--- src/rtl/dm_arbiter.sv ---
// dm_arbiter: shares one data-memory port between the core and the loader,
// sequences instruction-memory fences and counts writes between fences.
module dm_arbiter #(
  parameter bit PRIO_CORE = 1'b0
) (
  input  logic        i_clk,
  input  logic        i_rst_n,
  input  logic        i_c_req,
  input  logic        i_c_wen,
  input  logic [3:0]  i_c_ben,
  input  logic [13:0] i_c_addr,
  input  logic [31:0] i_c_wdata,
  output logic        o_c_gnt,
  output logic        o_c_rvalid,
  output logic [31:0] o_c_rdata,
  input  logic        i_l_req,
  input  logic        i_l_wen,
  input  logic [3:0]  i_l_ben,
  input  logic [13:0] i_l_addr,
  input  logic [31:0] i_l_wdata,
  output logic        o_l_gnt,
  output logic        o_l_rvalid,
  output logic [31:0] o_l_rdata,
  input  logic        i_l_fence,
  output logic        o_l_fence_done,
  output logic        o_dm_ren,
  output logic        o_dm_wen,
  output logic [3:0]  o_dm_ben,
  output logic [13:0] o_dm_addr,
  output logic [31:0] o_dm_wdata,
  input  logic [31:0] i_dm_rdata,
  output logic        o_fence_i,
  input  logic        i_ready,
  output logic [7:0]  o_wr_cnt
);

  typedef enum logic [1:0] {
    RUN          = 2'd0,
    FENCE_ISSUE  = 2'd1,
    FENCE_DRAIN  = 2'd2,
    FENCE_RESUME = 2'd3
  } state_e;

  state_e      state_q;
  logic        last_l_q;
  logic        rd_pend_q;
  logic        rd_own_l_q;
  logic [7:0]  wr_cnt_q;
  logic [7:0]  wr_cnt_d;
  logic        gnt_en_s;
  logic        c_gnt_s;
  logic        l_gnt_s;
  logic        any_gnt_s;
  logic        gnt_wen_s;

  // Gating with i_rst_n makes grants and the memory port drop the instant reset asserts.
  assign gnt_en_s  = i_rst_n && (state_q == RUN) && i_ready && !i_l_fence;
  assign any_gnt_s = c_gnt_s | l_gnt_s;
  assign gnt_wen_s = l_gnt_s ? i_l_wen : i_c_wen;

  always_comb begin
    c_gnt_s = 1'b0;
    l_gnt_s = 1'b0;
    if (gnt_en_s) begin
      if (i_c_req && i_l_req) begin
        if (PRIO_CORE || last_l_q) begin
          c_gnt_s = 1'b1;
        end else begin
          l_gnt_s = 1'b1;
        end
      end else begin
        c_gnt_s = i_c_req;
        l_gnt_s = i_l_req;
      end
    end else begin
      c_gnt_s = 1'b0;
      l_gnt_s = 1'b0;
    end
  end

  always_comb begin
    o_dm_ren   = 1'b0;
    o_dm_wen   = 1'b0;
    o_dm_ben   = 4'h0;
    o_dm_addr  = 14'h0;
    o_dm_wdata = 32'h0;
    if (c_gnt_s) begin
      o_dm_ren   = !i_c_wen;
      o_dm_wen   = i_c_wen;
      o_dm_ben   = i_c_ben;
      o_dm_addr  = i_c_addr;
      o_dm_wdata = i_c_wdata;
    end else if (l_gnt_s) begin
      o_dm_ren   = !i_l_wen;
      o_dm_wen   = i_l_wen;
      o_dm_ben   = i_l_ben;
      o_dm_addr  = i_l_addr;
      o_dm_wdata = i_l_wdata;
    end else begin
      o_dm_ren   = 1'b0;
      o_dm_wen   = 1'b0;
      o_dm_ben   = 4'h0;
      o_dm_addr  = 14'h0;
      o_dm_wdata = 32'h0;
    end
  end

  // The counter clears on fence entry, so it already reads 0 throughout FENCE_ISSUE.
  always_comb begin
    wr_cnt_d = wr_cnt_q;
    if ((state_q == RUN) && i_l_fence) begin
      wr_cnt_d = 8'd0;
    end else if (any_gnt_s && gnt_wen_s && (wr_cnt_q != 8'hFF)) begin
      wr_cnt_d = wr_cnt_q + 8'd1;
    end else begin
      wr_cnt_d = wr_cnt_q;
    end
  end

  always_ff @(posedge i_clk or negedge i_rst_n) begin
    if (!i_rst_n) begin
      state_q <= RUN;
    end else begin
      case (state_q)
        RUN:          if (i_l_fence) state_q <= FENCE_ISSUE;
        FENCE_ISSUE:  state_q <= FENCE_DRAIN;
        FENCE_DRAIN:  if (!i_ready) state_q <= FENCE_RESUME;
        FENCE_RESUME: if (i_ready) state_q <= RUN;
        default:      state_q <= RUN;
      endcase
    end
  end

  // last_l_q resets to "loader" so the core wins the first contended cycle.
  always_ff @(posedge i_clk or negedge i_rst_n) begin
    if (!i_rst_n) begin
      last_l_q   <= 1'b1;
      rd_pend_q  <= 1'b0;
      rd_own_l_q <= 1'b0;
      wr_cnt_q   <= 8'd0;
    end else begin
      if (any_gnt_s) begin
        last_l_q <= l_gnt_s;
      end
      rd_pend_q  <= any_gnt_s && !gnt_wen_s;
      rd_own_l_q <= l_gnt_s;
      wr_cnt_q   <= wr_cnt_d;
    end
  end

  assign o_c_gnt        = c_gnt_s;
  assign o_l_gnt        = l_gnt_s;
  assign o_c_rvalid     = rd_pend_q && !rd_own_l_q;
  assign o_l_rvalid     = rd_pend_q && rd_own_l_q;
  assign o_c_rdata      = o_c_rvalid ? i_dm_rdata : 32'h0;
  assign o_l_rdata      = o_l_rvalid ? i_dm_rdata : 32'h0;
  assign o_fence_i      = (state_q == FENCE_ISSUE);
  assign o_l_fence_done = (state_q == FENCE_RESUME) && i_ready;
  assign o_wr_cnt       = wr_cnt_q;

endmodule

--- config.mk ---
export PLATFORM = asap7
export DESIGN_NAME = dm_arbiter
export DESIGN_NICKNAME = d
export VERILOG_FILES = /design/src/rtl/dm_arbiter.sv
export SDC_FILE = /design/constraint.sdc
export NUM_CORES = 1
export LEC_CHECK = 0
export BUFFER_PORTS_ARGS = -buffer_cell BUFx2_ASAP7_75t_R
export CAP_MARGIN = 20
export CORE_MARGIN = 1
export CORE_UTILIZATION = 36
export CORNER = BC
export CTS_CLUSTER_SIZE = 8
export DETAILED_ROUTE_END_ITERATION = 10
export PLACE_DENSITY = 0.89
export SYNTH_ARGS = -nofsm -noshare
export SYNTH_HDL_FRONTEND = slang
export SYNTH_SLANG_ARGS = --single-unit
--- constraint.sdc ---
# times in ps, capacitances in fF
create_clock -name i_clk -period 360 [get_ports i_clk]
set_clock_uncertainty 20 [all_clocks]
set_input_delay 72 -clock i_clk [delete_from_list [all_inputs] [get_ports i_clk]]
set_output_delay 72 -clock i_clk [all_outputs]
set_load 0.5 [all_outputs]
==> out/metrics.cfg <==
[finish]
register_area_sq_um = 4.93
syn_to_final_growth_pct = 85.1
diodes = 0
layout_commonest_cell = BUFx2
layout.nets = 624
final_util_pct = 68.3
drive_above_1_share_pct = 67.7
fin_cells = 543
n_fill_cell = 368
final_cell_mix = BUFx2, AO22x1, AND3x1
multi_input_area_sq_um = 17.0

[setup_path]
path_depth = 6
critPathRequiredTime_ps = 268
path_buf_inv = 2
cpPeakStageDelay_ps = 54
worstPathCellList = AND2x2 > AND4x2 > OA211x2 > BUFx6f > AO22x1 > BUFx2
slowest_stage = DFFASRHQNx1
critical_path_class = reg -> out
cp-start-kind = flop
crit_family = compound AO/OA/AOI/OAI gates
reg2reg_depth = 6
path_max_fanout = 31
critPathCaptureType = primary output
arrival_ps = 250

[logic_synthesis]
synthesis.area_sq_um = 24.5
ys.warnings.count = 1
synth-seq-cells = 13
synth.avg_cell_area_sq_um = 0.114
synth_cell_types = 25
netlist_instances = 216
ys_async_sr_fraction_pct = 100
ys_seq_area_share_pct = 20.1
ys.flop_type = DFFASRHQNx1

[placement]
place_congestion = 0.705
dp_cells = 539
place_hpwl_microns = 963
place_ws_ps = 39.5
numPortBuffers = 269

[die]
initial_utilization_pct = 36.9
chipHeight_microns = 10.3
ios = 270
die_width_microns = 10.3
dieArea_sq_um = 105
core_area_sq_um = 66.5
std_cell_rows = 30

[route]
ant_nets = 0
wire_per_inst_microns = 2.01
drt_iter0_drc = 84
viasPerCell = 6.18
vias = 3355
drc = 0
drtPass1Iterations = 4
drt-total-wl_microns = 1090

[clocking]
clockRootBuffer = BUFx2
htreeDepth = 1
numClockSinks = 13
postCtsSetupBuffers = 0
clk_pin_slew_worst_paths_ps = 17
cts_made_buffers = 3
ctsHoldBuffers = 0
cts_resized = 0
clockBufferDepth = 2
cts_tree = done
clk_latency_ps = 30

[timing]
setup_viol = 0
min_period_ps = 342
period_share_pct = 95.0
max_freq_mhz = 2920
timing.slew.headroom_pct = 48.6
final-max-slew-violation-count = 0
worst_pin_slew_ps = 165
final.setup.tns_ps = 0
finalWorstSetupSlack_ps = 17.9
timing.final.hold_violations = 0
rsz0062_at_grt = no

[global_route]
grt_pass1_wl_microns = 1580
track_usage_pct = 11.9
grt-ovfl-total = 0
grt_max_degree = 54
grt_pass1_vias = 3325

[hold_path]
hold_path_depth = 1
hp-class = reg -> reg

[status]
status = complete, no violations

[pwr]
powerDensity_nw_per_um2 = 4170
p_leak_nw = 29.2
peakVddDrop_mv = 1.15

[run]
cap_violations = 0

-- sequential cells by signal, summed over array words and instances, names as in the netlist --
| signal | count |
|---|---|
| o_wr_cnt | 8 |
| state_q | 2 |
| rd_own_l_q | 1 |
| last_l_q | 1 |
| rd_pend_q | 1 |
-- routing by layer --
layer  GRT usage, %  wire length (microns)  vias up
M4             9.83                    247      153
M6                0                      0        0
M5             6.96                    128        0
M7                0                      0        -
M2             20.9                    277     1520
M1                -                      -     1305
M3             21.6                    437      377
-- kinds of logic (layout without fill, tap and decap cells) --
| family | count (synthesis) | after routing | synth area share, % |
|---|---|---|---|
| other cells | 1 | 13 | 0.178 |
| buf+inv | 40 | 295 | 10.2 |
| simple gates | 94 | 94 | 34.2 |
| compound gates | 68 | 68 | 35.3 |
| flops | 13 | 13 | 20.1 |
-- path summary, 6_finish.rpt --
path | startpoint | end | slack [ps]
worst max register to register | state_q[1] | last_l_q | 127
min in group asynchronous | i_rst_n | state_q[0] | 29
worst max-delay path | state_q[1] | o_dm_wdata[4] | 18
worst min register to register | o_wr_cnt[7] | o_wr_cnt[7] | 23
max in group asynchronous | i_rst_n | last_l_q | 265
worst min-delay path | o_wr_cnt[7] | o_wr_cnt[7] | 23
-- synth_stat cells (2+ instances only) --
cell | count | area (sq um)
OR3x1 | 2 | 0.175
OR4x1 | 2 | 0.204
NAND2x1 | 3 | 0.262
AO22x1 | 51 | 6.69
OA211x2 | 3 | 0.350
OR2x4 | 2 | 0.233
INVx1 | 18 | 0.787
AOI21x1 | 3 | 0.350
AO21x1 | 2 | 0.175
AND4x2 | 2 | 0.233
BUFx2 | 20 | 1.46
OA21x2 | 2 | 0.204
OAI21x1 | 4 | 0.467
DFFASRHQNx1 | 13 | 4.93
AND3x1 | 40 | 3.50
AND2x2 | 37 | 3.24
NOR2x1 | 4 | 0.350
-- metrics by stage --
step	instance area [sq um]	hold WS, ps	total power [mW]
finish	45.4	23.1	0.189
global route	45.4	24.9	0.197
CTS	45.4	23.0	0.190
detailed placement	45.1	22.5	0.158
global placement	45.1	22.7	0.156
floorplan	25.0	20.3	0.101
-- power breakdown --
part,switching [mW],internal [mW],total [mW]
logic,0.0377,0.0548,0.0925
registers,0.0128,0.0514,0.0642
clock network,0.0176,0.0148,0.0324
total,0.0680,0.121,0.189
-- cell type report --
| type | instances | area share, % |
|---|---|---|
| tie cells | 13 | 1.25 |
| well taps | 60 | 3.85 |
| clock buffers | 4 | 0.642 |
| multi-input cells | 162 | 37.6 |
| repair buffers | 273 | 44.1 |
| flip-flops and latches | 13 | 10.9 |
| inverters | 18 | 1.73 |
No activity file was read; power rests on OpenSTA's default activity.
